Note: the PDK is modified. The flow below ran on ASAP7 with modified .lib files, in which the cells' delays, pin capacitances and power were randomly rescaled. The results are therefore not those of the original ASAP7. The other PDK files (.lef, .gds, wire RC) are unchanged.

`src/rtl/vfpu_lzc_pipe.sv`:
```
// Multi-lane pipelined leading/trailing-one detector with valid/ready backpressure.
// Stage 0 does a coarse byte-group search and later stages refine the index within the chosen group.
module vfpu_lzc_pipe #(
  parameter  int WIDTH     = 48,
  parameter  int NUM_LANES = 4,
  parameter  int LATENCY   = 2,
  parameter  int TAG_WIDTH = 4,
  localparam int IDX_W     = $clog2(WIDTH)
) (
  input  logic                       clk_i,
  input  logic                       rst_i,
  input  logic                       in_valid_i,
  output logic                       in_ready_o,
  input  logic [NUM_LANES*WIDTH-1:0] in_data_i,
  input  logic                       in_mode_i,
  input  logic [TAG_WIDTH-1:0]       in_tag_i,
  output logic                       out_valid_o,
  input  logic                       out_ready_i,
  output logic [NUM_LANES*IDX_W-1:0] out_index_o,
  output logic [NUM_LANES-1:0]       out_no_ones_o,
  output logic                       out_all_zero_o,
  output logic [TAG_WIDTH-1:0]       out_tag_o
);

  localparam int GRP_W   = (WIDTH < 8) ? WIDTH : 8;
  localparam int NUM_GRP = (WIDTH + GRP_W - 1) / GRP_W;
  localparam int GIDX_W  = (NUM_GRP > 1) ? $clog2(NUM_GRP) : 1;
  localparam int FIDX_W  = $clog2(GRP_W);
  localparam int PAD_W   = NUM_GRP * GRP_W;
  // With a single stage the refinement runs in the same cycle as the coarse search.
  localparam int FIRST_F = (LATENCY > 1) ? 1 : 0;

  logic [LATENCY-1:0]           valid_r;
  logic [LATENCY-1:0]           ready_s;
  logic                         src_valid_s;

  logic [GIDX_W-1:0]            cs_grp_s   [NUM_LANES];
  logic [GRP_W-1:0]             cs_slice_s [NUM_LANES];
  logic [NUM_LANES-1:0]         cs_none_s;

  logic [GIDX_W-1:0]            c_grp_r    [NUM_LANES];
  logic [GRP_W-1:0]             c_slice_r  [NUM_LANES];
  logic [NUM_LANES-1:0]         c_none_r;
  logic                         c_mode_r;
  logic [TAG_WIDTH-1:0]         c_tag_r;

  logic [GIDX_W-1:0]            rf_grp_s   [NUM_LANES];
  logic [GRP_W-1:0]             rf_slice_s [NUM_LANES];
  logic [NUM_LANES-1:0]         rf_none_s;
  logic                         rf_mode_s;
  logic [TAG_WIDTH-1:0]         rf_tag_s;
  logic [NUM_LANES*IDX_W-1:0]   rf_index_s;

  logic [NUM_LANES*IDX_W-1:0]   f_index_r    [FIRST_F:LATENCY-1];
  logic [NUM_LANES-1:0]         f_no_ones_r  [FIRST_F:LATENCY-1];
  logic                         f_all_zero_r [FIRST_F:LATENCY-1];
  logic [TAG_WIDTH-1:0]         f_tag_r      [FIRST_F:LATENCY-1];

  // Returns {none, group, group_bits}: the highest (mode 0) or lowest (mode 1) non-empty group.
  function automatic logic [GIDX_W+GRP_W:0] coarse_pick(input logic [WIDTH-1:0] v,
                                                        input logic mode);
    logic [PAD_W-1:0]  pad;
    logic [GIDX_W-1:0] grp;
    logic              found;
    logic              any;
    pad   = PAD_W'(v);
    grp   = {GIDX_W{1'b0}};
    found = 1'b0;
    for (int g = 0; g < NUM_GRP; g++) begin
      any   = |pad[g*GRP_W +: GRP_W];
      grp   = (any && (!mode || !found)) ? GIDX_W'(g) : grp;
      found = found | any;
    end
    return {~found, grp, pad[grp*GRP_W +: GRP_W]};
  endfunction

  // Absolute bit position of the selected one; an empty group yields index 0.
  function automatic logic [IDX_W-1:0] refine(input logic [GIDX_W-1:0] grp,
                                              input logic [GRP_W-1:0]  bits,
                                              input logic              mode);
    logic [FIDX_W-1:0] fine;
    logic              found;
    fine  = {FIDX_W{1'b0}};
    found = 1'b0;
    for (int i = 0; i < GRP_W; i++) begin
      fine  = (bits[i] && (!mode || !found)) ? FIDX_W'(i) : fine;
      found = found | bits[i];
    end
    return IDX_W'(int'(grp) * GRP_W + int'(fine));
  endfunction

  // Per-stage ready: a stage can accept if it or any stage downstream has a hole.
  always_comb begin
    ready_s = {LATENCY{1'b0}};
    for (int k = 0; k < LATENCY; k++) begin
      ready_s[k] = out_ready_i;
      for (int j = k; j < LATENCY; j++) begin
        ready_s[k] = ready_s[k] | ~valid_r[j];
      end
    end
  end

  assign in_ready_o  = ready_s[0];
  assign src_valid_s = (LATENCY > 1) ? valid_r[0] : in_valid_i;

  // Coarse group search on the incoming data.
  always_comb begin
    cs_none_s = {NUM_LANES{1'b0}};
    for (int l = 0; l < NUM_LANES; l++) begin
      {cs_none_s[l], cs_grp_s[l], cs_slice_s[l]} =
        coarse_pick(in_data_i[l*WIDTH +: WIDTH], in_mode_i);
    end
  end

  // Refinement source: registered coarse stage, or the live coarse result for a one-stage pipe.
  always_comb begin
    rf_none_s  = (LATENCY > 1) ? c_none_r : cs_none_s;
    rf_mode_s  = (LATENCY > 1) ? c_mode_r : in_mode_i;
    rf_tag_s   = (LATENCY > 1) ? c_tag_r  : in_tag_i;
    rf_index_s = {(NUM_LANES*IDX_W){1'b0}};
    for (int l = 0; l < NUM_LANES; l++) begin
      rf_grp_s[l]   = (LATENCY > 1) ? c_grp_r[l]   : cs_grp_s[l];
      rf_slice_s[l] = (LATENCY > 1) ? c_slice_r[l] : cs_slice_s[l];
      rf_index_s[l*IDX_W +: IDX_W] = refine(rf_grp_s[l], rf_slice_s[l], rf_mode_s);
    end
  end

  // Stage valid bits.
  always_ff @(posedge clk_i) begin
    if (rst_i) begin
      valid_r <= {LATENCY{1'b0}};
    end else begin
      if (ready_s[0]) begin
        valid_r[0] <= in_valid_i;
      end
      for (int k = 1; k < LATENCY; k++) begin
        if (ready_s[k]) begin
          valid_r[k] <= valid_r[k-1];
        end
      end
    end
  end

  // Coarse-stage payload registers.
  always_ff @(posedge clk_i) begin
    if (rst_i) begin
      c_none_r <= {NUM_LANES{1'b0}};
      c_mode_r <= 1'b0;
      c_tag_r  <= {TAG_WIDTH{1'b0}};
      for (int l = 0; l < NUM_LANES; l++) begin
        c_grp_r[l]   <= {GIDX_W{1'b0}};
        c_slice_r[l] <= {GRP_W{1'b0}};
      end
    end else if (ready_s[0] && in_valid_i) begin
      c_none_r <= cs_none_s;
      c_mode_r <= in_mode_i;
      c_tag_r  <= in_tag_i;
      for (int l = 0; l < NUM_LANES; l++) begin
        c_grp_r[l]   <= cs_grp_s[l];
        c_slice_r[l] <= cs_slice_s[l];
      end
    end
  end

  // Result stages; the last one drives the outputs directly.
  always_ff @(posedge clk_i) begin
    if (rst_i) begin
      for (int k = FIRST_F; k < LATENCY; k++) begin
        f_index_r[k]    <= {(NUM_LANES*IDX_W){1'b0}};
        f_no_ones_r[k]  <= {NUM_LANES{1'b0}};
        f_all_zero_r[k] <= 1'b0;
        f_tag_r[k]      <= {TAG_WIDTH{1'b0}};
      end
    end else begin
      if (ready_s[FIRST_F] && src_valid_s) begin
        f_index_r[FIRST_F]    <= rf_index_s;
        f_no_ones_r[FIRST_F]  <= rf_none_s;
        f_all_zero_r[FIRST_F] <= &rf_none_s;
        f_tag_r[FIRST_F]      <= rf_tag_s;
      end
      for (int k = FIRST_F + 1; k < LATENCY; k++) begin
        if (ready_s[k] && valid_r[k-1]) begin
          f_index_r[k]    <= f_index_r[k-1];
          f_no_ones_r[k]  <= f_no_ones_r[k-1];
          f_all_zero_r[k] <= f_all_zero_r[k-1];
          f_tag_r[k]      <= f_tag_r[k-1];
        end
      end
    end
  end

  assign out_valid_o    = valid_r[LATENCY-1];
  assign out_index_o    = f_index_r[LATENCY-1];
  assign out_no_ones_o  = f_no_ones_r[LATENCY-1];
  assign out_all_zero_o = f_all_zero_r[LATENCY-1];
  assign out_tag_o      = f_tag_r[LATENCY-1];

endmodule

```
`config.mk`:
```
export PLATFORM = asap7
export DESIGN_NAME = vfpu_lzc_pipe
export DESIGN_NICKNAME = d
export VERILOG_FILES = /design/src/rtl/vfpu_lzc_pipe.sv
export SDC_FILE = /design/constraint.sdc
export NUM_CORES = 1
export LEC_CHECK = 0
export BUFFER_PORTS_ARGS = -buffer_cell BUFx2_ASAP7_75t_R
export CAP_MARGIN = 20
export CELL_PAD_IN_SITES_DETAIL_PLACEMENT = 1
export CELL_PAD_IN_SITES_GLOBAL_PLACEMENT = 2
export CORE_MARGIN = 1.5
export CORE_UTILIZATION = 35
export CORNER = WC
export CTS_BUF_LIST = BUFx2_ASAP7_75t_R BUFx4_ASAP7_75t_R BUFx8_ASAP7_75t_R
export CTS_CLUSTER_DIAMETER = 15
export CTS_CLUSTER_SIZE = 28
export DETAILED_ROUTE_END_ITERATION = 12
export PLACE_DENSITY_LB_ADDON = 0.1
export SYNTH_ARGS = -nofsm -noshare
export SYNTH_HDL_FRONTEND = slang
export SYNTH_SLANG_ARGS = --single-unit
export WC_NLDM_LIB_FILES = /design/modified/asap7sc7p5t_AO_RVT_SS_nldm_211120.lib /design/modified/asap7sc7p5t_INVBUF_RVT_SS_nldm_220122.lib /design/modified/asap7sc7p5t_OA_RVT_SS_nldm_211120.lib /design/modified/asap7sc7p5t_SIMPLE_RVT_SS_nldm_211120.lib /design/modified/asap7sc7p5t_SEQ_RVT_SS_nldm_220123.lib
```
`constraint.sdc`:
```
# times in ps, capacitances in fF
create_clock -name clk_i -period 615 [get_ports clk_i]
set_input_delay 61.5 -clock clk_i [delete_from_list [all_inputs] [get_ports clk_i]]
set_output_delay 61.5 -clock clk_i [all_outputs]
set_load 2 [all_outputs]
```
`asap7_excerpts/config.mk`:
```
# From asap7/config.mk (excerpt)
# A value set with ?= is a default, which the design's own settings replace.
export DONT_USE_CELLS          = *x1p*_ASAP7* *xp*_ASAP7*
export DONT_USE_CELLS          += SDF* ICG*
export IO_PLACER_H             ?= M4
export IO_PLACER_V             ?= M5
export PLACE_DENSITY ?= 0.60
export MIN_ROUTING_LAYER       ?= M2
export MIN_CLK_ROUTING_LAYER   ?= M4
export MAX_ROUTING_LAYER       ?= M7
```
`asap7_excerpts/tech.lef`:
```
# From asap7/lef/asap7_tech_1x_201209.lef (excerpt)
LAYER M2
  TYPE ROUTING ;
  DIRECTION HORIZONTAL ;
  WIDTH 0.018 ;
  PITCH 0.045 0.036 ;
END M2
LAYER M3
  TYPE ROUTING ;
  DIRECTION VERTICAL ;
  PITCH 0.036 ;
  WIDTH 0.018 ;
END M3
LAYER M4
  TYPE ROUTING ;
  DIRECTION HORIZONTAL ;
  PITCH 0.048 ;
  WIDTH 0.024 ;
END M4
LAYER M5
  TYPE ROUTING ;
  DIRECTION VERTICAL ;
  PITCH 0.048 ;
  WIDTH 0.024 ;
END M5
LAYER M6
  TYPE ROUTING ;
  DIRECTION HORIZONTAL ;
  PITCH 0.064 ;
  WIDTH 0.032 ;
END M6
LAYER M7
  TYPE ROUTING ;
  DIRECTION VERTICAL ;
  PITCH 0.064 ;
  WIDTH 0.032 ;
  TYPE ROUTING ;
  DIRECTION VERTICAL ;
END M7
# From asap7/lef/asap7sc7p5t_28_R_1x_220121a.lef (excerpt)
SITE asap7sc7p5t
  CLASS CORE ;
  SIZE 0.054 BY 0.270 ;
END asap7sc7p5t
```
`asap7_excerpts/setRC.tcl`:
```
# From asap7/setRC.tcl (excerpt)
# kohm/um and fF/um, for estimates until the routed wires are extracted.
set_layer_rc -layer M2 -resistance 4.62311E-02 -capacitance 1.84542E-01
set_layer_rc -layer M3 -resistance 3.63251E-02 -capacitance 1.53955E-01
set_layer_rc -layer M4 -resistance 2.03083E-02 -capacitance 1.89434E-01
set_layer_rc -layer M5 -resistance 1.93005E-02 -capacitance 1.71593E-01
set_layer_rc -layer M6 -resistance 1.18619E-02 -capacitance 1.76146E-01
set_layer_rc -layer M7 -resistance 1.25311E-02 -capacitance 1.47030E-01
set_wire_rc -signal -resistance 3.23151E-02 -capacitance 1.73323E-01
set_wire_rc -clock -resistance 5.13971E-02 -capacitance 1.44549E-01
```
`asap7_excerpts/modified/cells.lib`:
```
/* Modified .lib (not the original ASAP7 values) */
/* An excerpt, not the whole library; the values are the modified ones that the flow read. It holds,
   for a selection of cell families, the type with the most instances after synthesis of run 1. Some
   cells of the worst setup path after layout of run 1 are included. Delay tables are given for some
   arcs of that path, cut to the rows and columns near its slews and loads. The other tables are
   samples, cut to their first index points. All files have the units and conditions of the first.
   Other cells, attributes and tables are omitted. */
/* /design/modified/asap7sc7p5t_AO_RVT_SS_nldm_211120.lib (modified) */
library (asap7sc7p5t_AO_RVT_SS_nldm_211120) {
  delay_model : table_lookup;
  capacitive_load_unit (1,ff);
  leakage_power_unit : "1pW";
  time_unit : "1ps";
  voltage_unit : "1V";
  input_threshold_pct_fall : 50;
  input_threshold_pct_rise : 50;
  nom_voltage : 0.63;
  output_threshold_pct_fall : 50;
  output_threshold_pct_rise : 50;
  slew_lower_threshold_pct_fall : 10;
  slew_lower_threshold_pct_rise : 10;
  slew_upper_threshold_pct_fall : 90;
  slew_upper_threshold_pct_rise : 90;
  lu_table_template (delay_template_7x7_x1) {
    variable_1 : input_net_transition;
    variable_2 : total_output_net_capacitance;
  }
  power_lut_template (power_template_7x7_x1) {
    variable_1 : input_transition_time;
    variable_2 : total_output_net_capacitance;
  }
  cell (AO21x1_ASAP7_75t_R) {
    area : 0.08748;
    leakage_power () {
      value : 2441.22;
    }
    pin (Y) {
      direction : output;
      function : "(A1 * A2) + (B)";
      max_capacitance : 46.08;
      internal_power () {
        related_pin : "B";
        when : "(!A1 * !A2)";
        rise_power (power_template_7x7_x1) {
          index_1 ("5, 10, 20");
          index_2 ("0.72, 1.44");
          values ( \
            "0.109815, 0.113417", \
            "0.106634, 0.110376", \
            "0.100785, 0.104096" \
          );
        }
      }
    }
    pin (A1) {
      direction : input;
      capacitance : 0.571102;
    }
    pin (A2) {
      direction : input;
      capacitance : 0.58636;
    }
    pin (B) {
      direction : input;
      capacitance : 0.587347;
    }
  }
  cell (AO31x2_ASAP7_75t_R) {
    area : 0.23328;
    pin (Y) {
      direction : output;
      function : "(A1 * A2 * A3) + (B)";
      max_capacitance : 92.16;
      timing () {
        related_pin : "A3";
        timing_sense : positive_unate;
        timing_type : combinational;
        cell_rise (delay_template_7x7_x1) {
          index_1 ("10, 20");
          index_2 ("1.44, 2.88, 5.76");
          values ( \
            "25.8137, 30.5043, 38.6851", \
            "27.5317, 32.2015, 40.3921" \
          );
        }
      }
    }
    pin (A1) {
      direction : input;
      capacitance : 1.13758;
    }
    pin (A2) {
      direction : input;
      capacitance : 1.05695;
    }
    pin (A3) {
      direction : input;
      capacitance : 1.0466;
    }
    pin (B) {
      direction : input;
      capacitance : 0.953734;
    }
  }
}
/* /design/modified/asap7sc7p5t_INVBUF_RVT_SS_nldm_220122.lib (modified) */
library (asap7sc7p5t_INVBUF_RVT_SS_nldm_211120) {
  lu_table_template (delay_template_7x7_x1) {
    variable_1 : input_net_transition;
    variable_2 : total_output_net_capacitance;
  }
  cell (BUFx2_ASAP7_75t_R) {
    area : 0.0729;
    leakage_power () {
      value : 2923.15;
    }
    pin (Y) {
      direction : output;
      function : "A";
      max_capacitance : 92.16;
    }
    pin (A) {
      direction : input;
      capacitance : 0.66858;
    }
  }
  cell (BUFx6f_ASAP7_75t_R) {
    area : 0.1458;
    pin (Y) {
      direction : output;
      function : "A";
      max_capacitance : 184.32;
      timing () {
        related_pin : "A";
        timing_sense : positive_unate;
        timing_type : combinational;
        cell_rise (delay_template_7x7_x1) {
          index_1 ("40, 80, 160");
          index_2 ("5.76, 11.52, 23.04");
          values ( \
            "20.0264, 23.7442, 30.7259", \
            "25.2395, 29.0101, 36.0192", \
            "32.6141, 36.499, 43.5303" \
          );
        }
      }
    }
    pin (A) {
      direction : input;
      capacitance : 1.4774;
    }
  }
  cell (INVx1_ASAP7_75t_R) {
    area : 0.04374;
    leakage_power () {
      value : 1004.16;
    }
    pin (Y) {
      direction : output;
      function : "!A";
      max_capacitance : 46.08;
      timing () {
        related_pin : "A";
        timing_sense : negative_unate;
        timing_type : combinational;
        cell_rise (delay_template_7x7_x1) {
          index_1 ("5, 10");
          index_2 ("0.72, 1.44");
          values ( \
            "5.7629, 8.48151", \
            "6.78919, 9.52656" \
          );
        }
      }
    }
    pin (A) {
      direction : input;
      capacitance : 0.711882;
    }
  }
}
/* /design/modified/asap7sc7p5t_OA_RVT_SS_nldm_211120.lib (modified) */
library (asap7sc7p5t_OA_RVT_SS_nldm_211120) {
  lu_table_template (delay_template_7x7_x1) {
    variable_1 : input_net_transition;
    variable_2 : total_output_net_capacitance;
  }
  cell (OAI22x1_ASAP7_75t_R) {
    area : 0.1458;
    leakage_power () {
      value : 2577.77;
    }
    pin (Y) {
      direction : output;
      function : "(!A1 * !A2) + (!B1 * !B2)";
      max_capacitance : 46.08;
      timing () {
        related_pin : "A1";
        timing_sense : negative_unate;
        timing_type : combinational;
        cell_rise (delay_template_7x7_x1) {
          index_1 ("5, 10");
          index_2 ("0.72, 1.44, 2.88");
          values ( \
            "13.0739, 17.1198, 25.044", \
            "14.087, 18.1768, 26.16" \
          );
        }
      }
    }
    pin (A1) {
      direction : input;
      capacitance : 0.976509;
    }
    pin (A2) {
      direction : input;
      capacitance : 1.11354;
    }
    pin (B1) {
      direction : input;
      capacitance : 0.891172;
    }
    pin (B2) {
      direction : input;
      capacitance : 1.02809;
    }
  }
}
/* /design/modified/asap7sc7p5t_SIMPLE_RVT_SS_nldm_211120.lib (modified) */
library (asap7sc7p5t_SIMPLE_RVT_SS_nldm_211120) {
  lu_table_template (delay_template_7x7_x1) {
    variable_1 : input_net_transition;
    variable_2 : total_output_net_capacitance;
  }
  power_lut_template (power_template_7x7_x1) {
    variable_1 : input_transition_time;
    variable_2 : total_output_net_capacitance;
  }
  cell (AND2x2_ASAP7_75t_R) {
    area : 0.08748;
    pin (Y) {
      direction : output;
      function : "(A * B)";
      max_capacitance : 92.16;
      timing () {
        related_pin : "B";
        timing_sense : positive_unate;
        timing_type : combinational;
        cell_rise (delay_template_7x7_x1) {
          index_1 ("20, 40");
          index_2 ("1.44, 2.88, 5.76");
          values ( \
            "31.5479, 36.9877, 46.6022", \
            "37.5883, 43.006, 52.5994" \
          );
        }
      }
    }
    pin (A) {
      direction : input;
      capacitance : 0.51462;
    }
    pin (B) {
      direction : input;
      capacitance : 0.563946;
    }
  }
  cell (AND3x1_ASAP7_75t_R) {
    area : 0.08748;
    leakage_power () {
      value : 3121.15;
    }
    pin (Y) {
      direction : output;
      function : "(A * B * C)";
      max_capacitance : 46.08;
      internal_power () {
        related_pin : "C";
        rise_power (power_template_7x7_x1) {
          index_1 ("5, 10, 20");
          index_2 ("0.72, 1.44, 2.88");
          values ( \
            "0.127618, 0.132361, 0.137237", \
            "0.124573, 0.12921, 0.134081", \
            "0.12033, 0.124674, 0.12944" \
          );
        }
      }
    }
    pin (A) {
      direction : input;
      capacitance : 0.630968;
    }
    pin (B) {
      direction : input;
      capacitance : 0.587803;
    }
    pin (C) {
      direction : input;
      capacitance : 0.586894;
    }
  }
  cell (NAND2x1_ASAP7_75t_R) {
    area : 0.08748;
    leakage_power () {
      value : 1356.47;
    }
    pin (Y) {
      direction : output;
      function : "(!A) + (!B)";
      max_capacitance : 46.08;
      timing () {
        related_pin : "A";
        timing_sense : negative_unate;
        timing_type : combinational;
        cell_rise (delay_template_7x7_x1) {
          index_1 ("5, 10, 20");
          index_2 ("0.72, 1.44");
          values ( \
            "13.7375, 18.0935", \
            "15.2465, 19.6399", \
            "18.4932, 22.8599" \
          );
        }
      }
    }
    pin (A) {
      direction : input;
      capacitance : 1.10988;
    }
    pin (B) {
      direction : input;
      capacitance : 1.10933;
    }
  }
  cell (NOR2x1_ASAP7_75t_R) {
    area : 0.08748;
    leakage_power () {
      value : 2177.57;
    }
    pin (Y) {
      direction : output;
      function : "(!A * !B)";
      max_capacitance : 46.08;
      timing () {
        related_pin : "A";
        timing_sense : negative_unate;
        timing_type : combinational;
        cell_rise (delay_template_7x7_x1) {
          index_1 ("5, 10, 20");
          index_2 ("0.72, 1.44");
          values ( \
            "7.80903, 10.4131", \
            "8.72301, 11.3464", \
            "10.3052, 12.9482" \
          );
        }
      }
    }
    pin (A) {
      direction : input;
      capacitance : 1.07183;
    }
    pin (B) {
      direction : input;
      capacitance : 1.08945;
    }
  }
  cell (OR3x1_ASAP7_75t_R) {
    area : 0.08748;
    leakage_power () {
      value : 2187.17;
    }
    pin (Y) {
      direction : output;
      function : "(A) + (B) + (C)";
      max_capacitance : 46.08;
    }
    pin (A) {
      direction : input;
      capacitance : 0.598605;
    }
    pin (B) {
      direction : input;
      capacitance : 0.556884;
    }
    pin (C) {
      direction : input;
      capacitance : 0.557452;
    }
  }
  cell (OR4x1_ASAP7_75t_R) {
    area : 0.10206;
    pin (Y) {
      direction : output;
      function : "(A) + (B) + (C) + (D)";
      max_capacitance : 46.08;
      timing () {
        related_pin : "D";
        timing_sense : positive_unate;
        timing_type : combinational;
        cell_fall (delay_template_7x7_x1) {
          index_1 ("5, 10");
          index_2 ("0.72, 1.44");
          values ( \
            "44.9369, 49.9109", \
            "45.749, 50.7336" \
          );
        }
      }
    }
    pin (A) {
      direction : input;
      capacitance : 0.603847;
    }
    pin (B) {
      direction : input;
      capacitance : 0.555769;
    }
    pin (C) {
      direction : input;
      capacitance : 0.55138;
    }
    pin (D) {
      direction : input;
      capacitance : 0.572191;
    }
  }
}
/* /design/modified/asap7sc7p5t_SEQ_RVT_SS_nldm_220123.lib (modified) */
library (asap7sc7p5t_SEQ_RVT_SS_nldm_220123) {
  lu_table_template (delay_template_7x7) {
    variable_1 : input_net_transition;
    variable_2 : total_output_net_capacitance;
  }
  power_lut_template (passive_power_template_7x1) {
    variable_1 : input_transition_time;
  }
  cell (DFFHQNx1_ASAP7_75t_R) {
    area : 0.2916;
    leakage_power () {
      value : 5005.7;
    }
    pin (QN) {
      direction : output;
      function : "IQN";
      max_capacitance : 46.08;
      timing () {
        related_pin : "CLK";
        timing_sense : non_unate;
        timing_type : rising_edge;
        cell_rise (delay_template_7x7) {
          index_1 ("5, 10, 20");
          index_2 ("0.72, 1.44, 2.88");
          values ( \
            "53.7369, 59.6971, 69.4565", \
            "55.1464, 61.1025, 70.8665", \
            "58.0169, 63.9692, 73.7296" \
          );
        }
      }
    }
    pin (CLK) {
      direction : input;
      capacitance : 0.491302;
      internal_power () {
        when : "(!D * !QN)";
        fall_power (passive_power_template_7x1) {
          index_1 ("5, 10, 20");
          values ( \
            "0.640849, 0.637863, 0.632045" \
          );
        }
      }
    }
    pin (D) {
      direction : input;
      capacitance : 0.577199;
    }
    ff (IQN,IQNN) {
      clocked_on : "CLK";
      next_state : "!D";
    }
  }
}
```
# results with the modified .lib
# --- After elaboration in Yosys (flattened, before gate mapping) ---
# Memories as Yosys holds them, arrays and structs flattened.
# Cells that the tools add are included.
totals:
  ff_bits: 11
  ramBits: 77
  input_bits: 201
  rom_bits: 0
  mem_count: 6
  latch_bits: 0
op_classes:
  n_eq_ne: 0
  reduce_logical: 173
  mux: 68
  n_bitwise: 65
  shift: 4
  div: 0
  addsub: 4
  order_cmp: 0
  multipliers: 0
memory_table:
  columns: ["name", "depth", "width", "rd", "rd_clocked_by_memory_dff", "write_ports", "line_no", "text"]
  rows:
  - ["c_slice_r", 4, 8, 4, 0, 4, "42", "logic [GRP_W-1:0] c_slice_r [NUM_LANES];"]
  - ["f_index_r", 1, 24, 1, 0, 1, "54", "logic [NUM_LANES*IDX_W-1:0] f_index_r [FIRST_F:LATENCY-1];"]
  - ["c_grp_r", 4, 3, 4, 0, 4, "41", "logic [GIDX_W-1:0] c_grp_r [NUM_LANES];"]
  - ["f_no_ones_r", 1, 4, 1, 0, 1, "55", "logic [NUM_LANES-1:0] f_no_ones_r [FIRST_F:LATENCY-1];"]
  - ["f_tag_r", 1, 4, 1, 0, 1, "57", "logic [TAG_WIDTH-1:0] f_tag_r [FIRST_F:LATENCY-1];"]
  - ["f_all_zero_r", 1, 1, 1, 0, 1, "56", "logic f_all_zero_r [FIRST_F:LATENCY-1];"]
ops:
  columns: ["op", "n"]
  rows:
  - ["8-bit OR reduction", 24]
  - ["48-bit by 7-bit variable part select with 8-bit output", 4]
  - ["3-bit two-way mux", 28]
  - ["1-bit OR", 59]
  - ["1-bit logical AND", 50]
  - ["1-bit zero test", 50]
  - ["1-bit logical OR", 48]
  - ["2-bit two-way mux", 16]
  - ["8-bit two-way mux", 4]
  - ["6-bit by 3-bit adder with 6-bit output", 4]
  - ["24-bit two-way mux", 1]
  - ["1-bit two-way mux", 17]
  - ["4-bit two-way mux", 2]
  - ["1-bit NOT", 6]
  - ["4-bit AND reduction", 1]

# --- Depth between registers and ports, before layout ---
# Gate-level depths: netlist of run 1.
logic_depth:
  ltp_word: 12
  ltp_mapped: 12

# --- Least setup slack after synthesis of run 1 ---
# OpenSTA, ideal clock, no wires.
synth_timing:
  path_kind: "input to register"
  start: "input port in_data_i[29]"
  end: "memory c_slice_r[0][5] (netlist name)"
  slack_ps: 158.6
  arrival_time_ps: 434.7
  path_stages: 10
  setup_time_ps: 21.6
  path_buffers: 2
  cell_sequence: "OR4x1 OR5x1 OR4x1 OA211x2 BUFx3 NAND2x2 BUFx2 AO21x1 AO221x1 AO22x2"
synth_rtl:
  columns: ["item", "line_no", "text"]
  rows:
  - ["start: declaration", "14", "input logic [NUM_LANES*WIDTH-1:0] in_data_i,"]
  - ["end: declaration", "42", null]

# --- Use of the excerpt's cells after synthesis of run 1 ---
synth_cells_by_type:
  columns: ["cell", "n", "total_area_um2"]
  rows:
  - ["INVx1", 113, 4.943]
  - ["AO21x1", 100, 8.748]
  - ["DFFHQNx1", 88, 25.661]
  - ["AND3x1", 67, 5.861]
  - ["AND2x2", 46, 4.024]
  - ["NOR2x1", 46, 4.024]
  - ["OR3x1", 46, 4.024]
  - ["BUFx2", 46, 3.353]
  - ["OR4x1", 40, 4.082]
  - ["OAI22x1", 39, 5.686]
  - ["NAND2x1", 21, 1.837]
  - ["AO31x2", 8, 1.866]
  - ["BUFx6f", 4, 0.583]
  - ["other types (19)", 195, 23.897]
  - ["total", 859, 98.590]

# --- Cell delays on the worst setup path of the routed design of run 1 ---
# Extracted parasitics: loads include the wires, and delays are computed at the effective capacitance, not at the whole load.
layout_path_start:
  path_kind: "input to register"
  port_arrival_ps: 61.5
layout_path_arcs:
  columns: ["cell", "arc", "edges", "wire_delay_in_ps", "input_slew_ps", "load_fF", "arc_delay_ps", "out_arrival_ps"]
  rows:
  - ["BUFx2", "A->Y", "fall->fall", 0.1, 0.2, 1.28, 14.0, 75.6]
  - ["OR4x1", "D->Y", "fall->fall", 0.1, 7.7, 0.69, 45.1, 120.8]
  - ["OR5x1", "E->Y", "fall->fall", 0.1, 17.0, 3.50, 75.1, 195.9]
  - ["OR5x1", "D->Y", "fall->fall", 0.6, 44.9, 1.80, 68.2, 264.7]
  - ["AOI21x1", "A2->Y", "fall->rise", 0.2, 30.4, 5.73, 42.9, 307.8]
  - ["OR3x1", "A->Y", "rise->rise", 0.3, 76.2, 10.57, 78.4, 386.5]
  - ["BUFx6f", "A->Y", "rise->rise", 2.2, 128.7, 15.56, 35.0, 423.7]
  - ["AND2x2", "B->Y", "rise->rise", 2.5, 27.7, 0.65, 30.9, 457.1]
  - ["OR3x1", "C->Y", "rise->rise", 0.1, 12.6, 1.20, 20.9, 478.1]
  - ["AO31x2", "A3->Y", "rise->rise", 0.1, 18.3, 0.66, 24.7, 502.9]
layout_capture:
  arrival_time_ps: 503.0
  required_time_ps: 652.8
  slack_ps: 149.8

# results with the modified .lib
==> flow_summary_export.csv, run 1 <==
group,metric,value,unit
grt,grt_start_max_net_pins,29,
cts,numCtsBuffers,9,
timing,rsz0062_at_grt,"no",
cts,cts_resized,0,
die,coreArea,276,sq um
timing,fin_skew,5.07,ps
cts,holdBufCountCts,0,
drt,wl_m4,235,um
hold_path,hold_class,"input port to register",
drt,drt_first_pass_iters,4,
drt,ant_nets,0,
run,drv_cap,0,
worst_setup_path,cp.arrival,503,ps
timing,worst_pin_slew,181,ps
cells_and_area,drive_above_1_share,0.359,
synth,synth_top_flop_cell,"DFFHQNx1",
synth,netlist_area,98.6,sq um
die,start_util,0.358,
synth,synth_cell_types,32,
synth,ys_ff_latch,88,
die,io_pins,236,
grt,grt_pass1_vias,8676,
synth,ys_warn_count,1,
timing,max_freq,2150,MHz
die,die_h,19.8,um
power,cellPowerDensity,3850,mW/mm^2
cts,cts.sink_count,88,
cells_and_area,final_core_util,0.428,
cells_and_area,num_antenna_cells,0,
cells_and_area,final_nets,1267,
worst_setup_path,worst_setup_path_end_kind,"register",
timing,finalCriticalPeriod,465,ps
timing,slew_viol_final,0,
timing,fin_ws,150,ps
grt,grt_first_pass_wirelength,4580,um
synth,postSynthCellCount,859,
worst_setup_path,worstPathMaxFanout,16,
worst_setup_path,crit_path_start_kind,"input port",
cts,clk_latency,53,ps
drt,vias,8905,
outcome,status,"completed",
drt,wl_m3,1340,um
synth,synth.avg_cell_area,0.115,sq um
grt,grt_usage,0.0912,
timing,finalSetupViolations,0,
die,die_area,391,sq um
timing,setup-tns-final,0,ps
drt,wl,3040,um
placed_design,port-buffer-count,235,
synth,synth.net_count,1060,
drt,drc,0,
power,ir_drop,1.33,mV
timing,fin_crit_sh,0.756,
power,finalPower,454,uW
cts,cts_tree,"built",
worst_setup_path,required,653,ps
drt,drt-initial-drc-count,205,
cts,cts.path.max_buffers,2,
timing,hold_viol,0,
cells_and_area,syn2layout_area_growth,19.8,%
power,p_leak,2080,nW
cts,path_clk_slew,26,ps
cells_and_area,fillers,1962,
cts,cts_max_level,3,
cts,root_buffer,"BUFx4",
placed_design,place.gp.congestion,0.569,
cts,cts_setup_buffers,0,
drt,vias_per_cell,7.46,
placed_design,place_worst_setup_slack,91.2,ps
worst_setup_path,worstSetupPathType,"input port to register",
synth,seq_area_frac_synth,0.260,
die,die_width,19.8,um
placed_design,hpwlAfterDp,2530,um
drt,routedWlPerCell,2.55,um
synth,synth-async-reset-ratio,0,
timing,relSlewSlack,0.433,
die,num_rows,61,
drt,drt-m2-wl,1260,um
grt,gr-total-overflow,0,
-- cell families after synthesis --
group | count (synthesis) | share of synthesized area
buffers and inverters | 167 | 0.0939
DFF | 88 | 0.260
AOI/OAI and AO/OA | 277 | 0.330
and+or+nand+nor | 327 | 0.316
-- registers in the layout, summed over array words and instances (netlist names) --
register / cells
f_no_ones_r: 4
c_none_r: 4
f_all_zero_r: 1
valid_r: 2
c_grp_r: 12
c_mode_r: 1
f_index_r: 24
c_slice_r: 32
f_tag_r: 4
c_tag_r: 4
-- critical path, stage by stage --
cell and delay (ps):
BUFx2 14, OR4x1 45, OR5x1 75, OR5x1 68, AOI21x1 43, OR3x1 78
BUFx6f 35, AND2x2 31, OR3x1 21, AO31x2 25
-- synthesized netlist by cell type (16+ instances only) --
cell / n / share of area
OAI22x1: 39 / 0.058
OR3x1: 46 / 0.041
INVx1: 113 / 0.050
AND3x1: 67 / 0.059
OR2x2: 16 / 0.014
AO221x1: 17 / 0.025
AND2x2: 46 / 0.041
OR4x1: 40 / 0.041
AO21x1: 100 / 0.089
AO32x1: 17 / 0.020
NOR2x1: 46 / 0.041
BUFx2: 46 / 0.034
AO22x1: 29 / 0.039
DFFHQNx1: 88 / 0.26
NAND2x1: 21 / 0.019
OA21x2: 26 / 0.027
-- cell type report --
class | instances | area (sq um) | share of cell area
Tap cell | 122 | 3.56 | 0.0301
Timing Repair Buffer | 250 | 18.4 | 0.156
Sequential cell | 88 | 25.7 | 0.217
Clock buffer | 12 | 1.44 | 0.0122
Clock inverter | 4 | 0.379 | 0.00321
Multi-Input combinational cell | 604 | 63.7 | 0.539
Inverter | 113 | 4.94 | 0.0419
-- report_power, final --
part | internal [mW] | switching [mW]
sequential | 0.204 | 0.00763
clock | 0.0574 | 0.0531
combinational | 0.0763 | 0.0533
-- placed cells by master, fill, tap and decap left out, types with 10 or more instances in the layout --
master | netlist | routed
OA211x2 | 12 | 12
OR4x1 | 40 | 40
AO21x1 | 100 | 99
OAI22x1 | 39 | 39
AOI21x1 | 12 | 12
NAND2x1 | 21 | 21
OR2x2 | 16 | 16
OR3x1 | 46 | 46
AO32x1 | 17 | 17
AO22x1 | 29 | 29
DFFHQNx1 | 88 | 88
BUFx2 | 46 | 245
NOR3x1 | 10 | 10
INVx1 | 113 | 113
OR5x1 | 14 | 14
AO221x1 | 17 | 17
AND4x1 | 11 | 11
AND2x2 | 46 | 46
NOR2x1 | 46 | 46
AND3x1 | 67 | 67
OA21x2 | 26 | 26
-- final timing paths --
check,start,endpoint,slack (ps),cells past startpoint
worst max-delay path,in_data_i[157],c_slice_r[0][24],150,10
worst min register to register,c_grp_r[0][1],f_index_r[1][4],55,1
worst min-delay path,rst_i,valid_r[1],24,2
worst max register to register,valid_r[1],c_slice_r[0][13],249,6
-- metal layers --
| layer | global-route usage | share of wire |
|---|---|---|
| M7 | 0 | 0 |
| M5 | 0.0340 | 0.069 |
| M3 | 0.172 | 0.44 |
| M6 | 0 | 0 |
| M4 | 0.0313 | 0.077 |
| M2 | 0.209 | 0.41 |
-- metrics by stage --
| step | area (sq um) | hold WS [ps] | instances |
|---|---|---|---|
| 3_3_place_gp | 116 | 59.9 | 1176 |
| 5_1_grt | 118 | 20.8 | 1193 |
| 3_5_place_dp | 116 | 60.5 | 1176 |
| 6_report | 118 | 24.3 | 1193 |
| 4_1_cts | 118 | 21.9 | 1192 |
| 2_1_floorplan | 98.6 | 58.3 | 859 |
(Power assumes the default switching activity.)
==> inputs of run 2 (changes only) <==
Settings changed: CORE_UTILIZATION 35 to 33.
Clock period 615 ps to 460 ps, I/O delays scaled along.
# results with the modified .lib
==> flow_summary_export.csv, run 2 (synthesized netlist as in run 1, its figures left out) <==
group,metric,value,unit
timing,finalCriticalPeriod,403,ps
cts,root_buffer,"BUFx4",
cells_and_area,final_core_util,0.412,
worst_setup_path,cp.arrival,451,ps
cells_and_area,finalNonFillerCells,1223,
drt,vias,8922,
drt,routedWlPerCell,2.53,um
die,die_width,20.3,um
power,cellPowerDensity,4950,mW/mm^2
drt,vias_per_cell,7.30,
cells_and_area,top_register,"c_slice_r",
placed_design,place.gp.congestion,0.550,
timing,worst_pin_slew,182,ps
cts,numCtsBuffers,9,
cells_and_area,final_nets,1293,
drt,wl,3090,um
grt,gr-total-overflow,0,
placed_design,port-buffer-count,235,
cts,holdBufCountCts,0,
timing,rsz0062_at_grt,"no",
run,drv_cap,0,
cts,cts.path.max_buffers,2,
timing,setup-tns-final,0,ps
worst_setup_path,worstPathMaxFanout,12,
timing,fin_skew,4.61,ps
cts,cts.sink_count,88,
power,swShare,0.269,
timing,finalSetupViolations,0,
placed_design,hpwlAfterDp,2590,um
cells_and_area,largest_reg_flops,32,
drt,drt-initial-drc-count,210,
grt,grt_start_max_net_pins,34,
placed_design,place_inst,1207,
die,coreArea,293,sq um
grt,grt_pass1_vias,8823,
timing,max_freq,2480,MHz
timing,slew_viol_final,0,
cells_and_area,final_common_cell,"BUFx2",
worst_setup_path,worst_setup_path_end_kind,"register",
drt,drc,0,
die,num_rows,63,
cells_and_area,drive_above_1_share,0.374,
cells_and_area,num_antenna_cells,0,
placed_design,postPlaceCellArea,119,sq um
die,die_area,411,sq um
timing,hold_viol,0,
grt,grt_first_pass_wirelength,4660,um
hold_path,hold_class,"input port to register",
drt,drt_first_pass_iters,4,
worst_setup_path,required,508,ps
worst_setup_path,worstSetupPathType,"input port to register",
die,die_h,20.3,um
power,finalPower,597,uW
power,p_leak,2140,nW
timing,holdWs,6.06,ps
cts,cts_tree,"built",
cells_and_area,layout_common_cells,"262 x BUFx2, 113 x INVx1, 99 x AO21x1",
cts,cts_resized,0,
timing,fin_crit_sh,0.876,
cells_and_area,fin_area,121,sq um
power,seqPwrFrac,0.475,
outcome,status,"completed",
timing,relSlewSlack,0.430,
cells_and_area,syn2layout_area_growth,22.5,%
grt,grt_usage,0.0880,
worst_setup_path,crit_path_start_kind,"input port",
power,p_clk_frac,0.226,
cells_and_area,largest_registers,"c_slice_r (32), f_index_r (24), c_grp_r (12)",
drt,ant_nets,0,
cts,path_clk_slew,28,ps
power,power.internal,434,uW
cts,cts_max_level,3,
timing,fin_ws,57.2,ps
placed_design,place_worst_setup_slack,2.06,ps
cts,cts_setup_buffers,0,
die,io_pins,236,
power,power_frac_comb,0.299,
power,switching_power,161,uW
cts,clk_latency,55,ps
power,ir_drop,1.97,mV
cells_and_area,fillers,2023,
die,start_util,0.336,
[run 2: final timing paths]
path,cells after the start,slack [ps],start,endpoint
worst min register to register,1,56,c_grp_r[0][11],f_index_r[1][23]
worst max-delay path,10,57,in_data_i[109],c_slice_r[0][17]
worst max register to register,5,119,valid_r[1],c_slice_r[0][15]
worst min-delay path,2,6,rst_i,valid_r[1]
[run 2: worst max-delay path: stages]
cell     delay, ps
BUFx2           14
OR4x1           49
OR5x1           71
OR4x1           53
OA211x2         54
BUFx6f          21
AO21x1          25
OA211x2         43
OR3x1           35
AO32x1          36
[run 2: cell type report]
cell class | count | area [sq um] | area share
Inverter | 113 | 4.94 | 0.0409
Multi-Input combinational cell | 604 | 63.7 | 0.527
Tap cell | 126 | 3.67 | 0.0304
Sequential cell | 88 | 25.7 | 0.213
Clock buffer | 9 | 0.919 | 0.00761
Timing Repair Buffer | 276 | 20.7 | 0.172
Clock inverter | 7 | 1.14 | 0.00942
[run 2: layer usage]
| layer | vias up | track usage | wire, um |
|---|---|---|---|
| M1 | 3597 | - | - |
| M2 | 4734 | 0.203 | 1310 |
| M3 | 428 | 0.164 | 1330 |
| M4 | 163 | 0.0256 | 196 |
| M5 | 0 | 0.0392 | 249 |
| M6 | 0 | 0 | 0 |
| M7 | - | 0 | 0 |
[run 2: power by group through the flow]
stage	sequential, mW	clock, mW	combinational, mW
detailed placement	0.293	0	0.179
floorplan	0.291	0	0.125
finish	0.284	0.135	0.178
CTS	0.284	0.137	0.179
global route	0.284	0.142	0.186
global placement	0.293	0	0.179
==> inputs of run 3 (changes only) <==
Settings changed: CORE_UTILIZATION 33 to 29.
Clock period 460 ps to 370 ps, I/O delays scaled along.
# results with the modified .lib
==> flow_summary_export.csv, run 3 (synthesized netlist as in run 1, its figures left out) <==
group,metric,value,unit
timing,fin_ws,-0.270,ps
cells_and_area,num_antenna_cells,0,
die,num_rows,67,
cts,cts.sink_count,88,
cells_and_area,layout_common_cells,"384 x BUFx2, 113 x INVx1, 99 x AO21x1",
die,die_area,460,sq um
placed_design,postPlaceCellArea,131,sq um
timing,finalCriticalPeriod,370,ps
timing,slew_viol_final,0,
drt,routedWlPerCell,2.38,um
grt,grt_usage,0.0849,
cells_and_area,largest_registers,"c_slice_r (32), f_index_r (24), c_grp_r (12)",
die,io_pins,236,
drt,vias,9622,
drt,wl,3300,um
timing,relSlewSlack,0.458,
drt,ant_nets,0,
worst_setup_path,worst_setup_path_end_kind,"register",
drt,vias_per_cell,6.93,
timing,max_freq,2700,MHz
cells_and_area,final_common_cell,"BUFx2",
cts,cts.path.max_buffers,2,
drt,wl_m3,1470,um
cells_and_area,final_nets,1451,
cells_and_area,drive_above_1_share,0.453,
grt,grt_pass1_vias,9599,
drt,drc,0,
run,drv_cap,0,
placed_design,hpwlAfterDp,2790,um
cells_and_area,final_core_util,0.405,
cells_and_area,fin_area,135,sq um
grt,grt_first_pass_wirelength,5040,um
drt,wl_m4,241,um
worst_setup_path,required,417,ps
drt,drt-initial-drc-count,155,
worst_setup_path,worstSetupPathType,"input port to register",
cts,cts_max_level,3,
grt,grt_start_max_net_pins,44,
cts,root_buffer,"BUFx4",
drt,drt_first_pass_iters,4,
timing,holdWs,12.0,ps
die,die_width,21.4,um
cells_and_area,top_register,"c_slice_r",
worst_setup_path,worstPathMaxFanout,8,
worst_setup_path,reg2reg_depth,6,
timing,hold_viol,0,
cts,numCtsBuffers,9,
cts,clk_latency,53,ps
die,coreArea,333,sq um
cts,cts_tree,"built",
power,ir_drop,1.86,mV
worst_setup_path,crit_path_start_kind,"input port",
cells_and_area,fillers,2343,
timing,fin_skew,4.08,ps
drt,drt-m2-wl,1420,um
outcome,violations,"negative setup slack",
cells_and_area,syn2layout_area_growth,37.0,%
power,cellPowerDensity,5810,mW/mm^2
outcome,status,"finished, violations left",
die,start_util,0.296,
timing,rsz0062_at_grt,"yes",
timing,worst_pin_slew,173,ps
die,die_h,21.4,um
cells_and_area,multi_input_area,64.0,sq um
cells_and_area,layout.area.seq,25.7,sq um
timing,finalSetupViolations,1,
worst_setup_path,cp.arrival,417,ps
grt,gr-total-overflow,0,
placed_design,port-buffer-count,235,
cts,path_clk_slew,25,ps
hold_path,min_path_cells,3,
cells_and_area,largest_reg_flops,32,
timing,fin_crit_sh,1.00,
power,finalPower,785,uW
hold_path,hold_class,"input port to register",
placed_design,place.gp.congestion,0.582,
power,p_leak,2550,nW
run 3: changes by cell type in the layout (fill, tap and decap cells not counted), sizes merged:
cell / before / now
CKINVDC: 2 / 0
BUF: 285 / 445
run 3: metrics by stage:
step           setup WS (ps)  TNS [ps]  instances
3_3_place_gp           -63.6     -1675       1359
6_report              -0.270    -0.270       1389
5_1_grt                -2.32     -8.74       1389
2_1_floorplan          -44.3     -1099        859
3_5_place_dp           -67.0     -1721       1359
4_1_cts                -2.35     -2.60       1386
run 3: timing repair:
action	in CTS	in global routing
setup buffers	5	3
cloned	0	0
pin swaps	17	16
resized for setup	17	17
hold buffers	6	0
endpoints found under the hold margin	6	0
endpoints found under the setup margin	9	23
run 3: metal layers:
metal	up-vias	global-route usage	part of all wire
M1	3913	-	-
M2	5112	0.198	0.43
M3	443	0.162	0.44
M4	154	0.0257	0.073
M5	0	0.0272	0.052
M6	0	0	0
M7	-	0	0
run 3: final cells by class:
cell class                 instances  area share
clock buffer                      11     0.00939
clock inverter                     5     0.00335
inverter                         113      0.0366
multi-input combinational        604       0.474
sequential                        88       0.190
tap                              134      0.0289
timing repair buffer             434       0.258
run 3: path summary, 6_finish.rpt:
kind            startpoint  slack [ps]               end
max reg2reg     valid_r[0]          62  c_slice_r[0][11]
min            out_ready_i          12        valid_r[1]
max          in_data_i[62]        -0.3   c_slice_r[0][8]
min reg2reg  c_grp_r[0][0]          59   f_index_r[1][3]
run 3: critical path, stage by stage:
cell and delay, ps:
BUFx12f 11, OR4x1 44, OR5x1 61, OR4x1 52, OA211x2 52, BUFx6f 20
AO21x1 23, OA211x2 45, OR3x1 33, AO32x1 36
run 3: power by group:
group	internal [mW]	leakage (nW)	switching, mW
Clock	0.0855	43.8	0.0871
Sequential	0.340	372	0.0126
Combinational	0.161	2140	0.0960
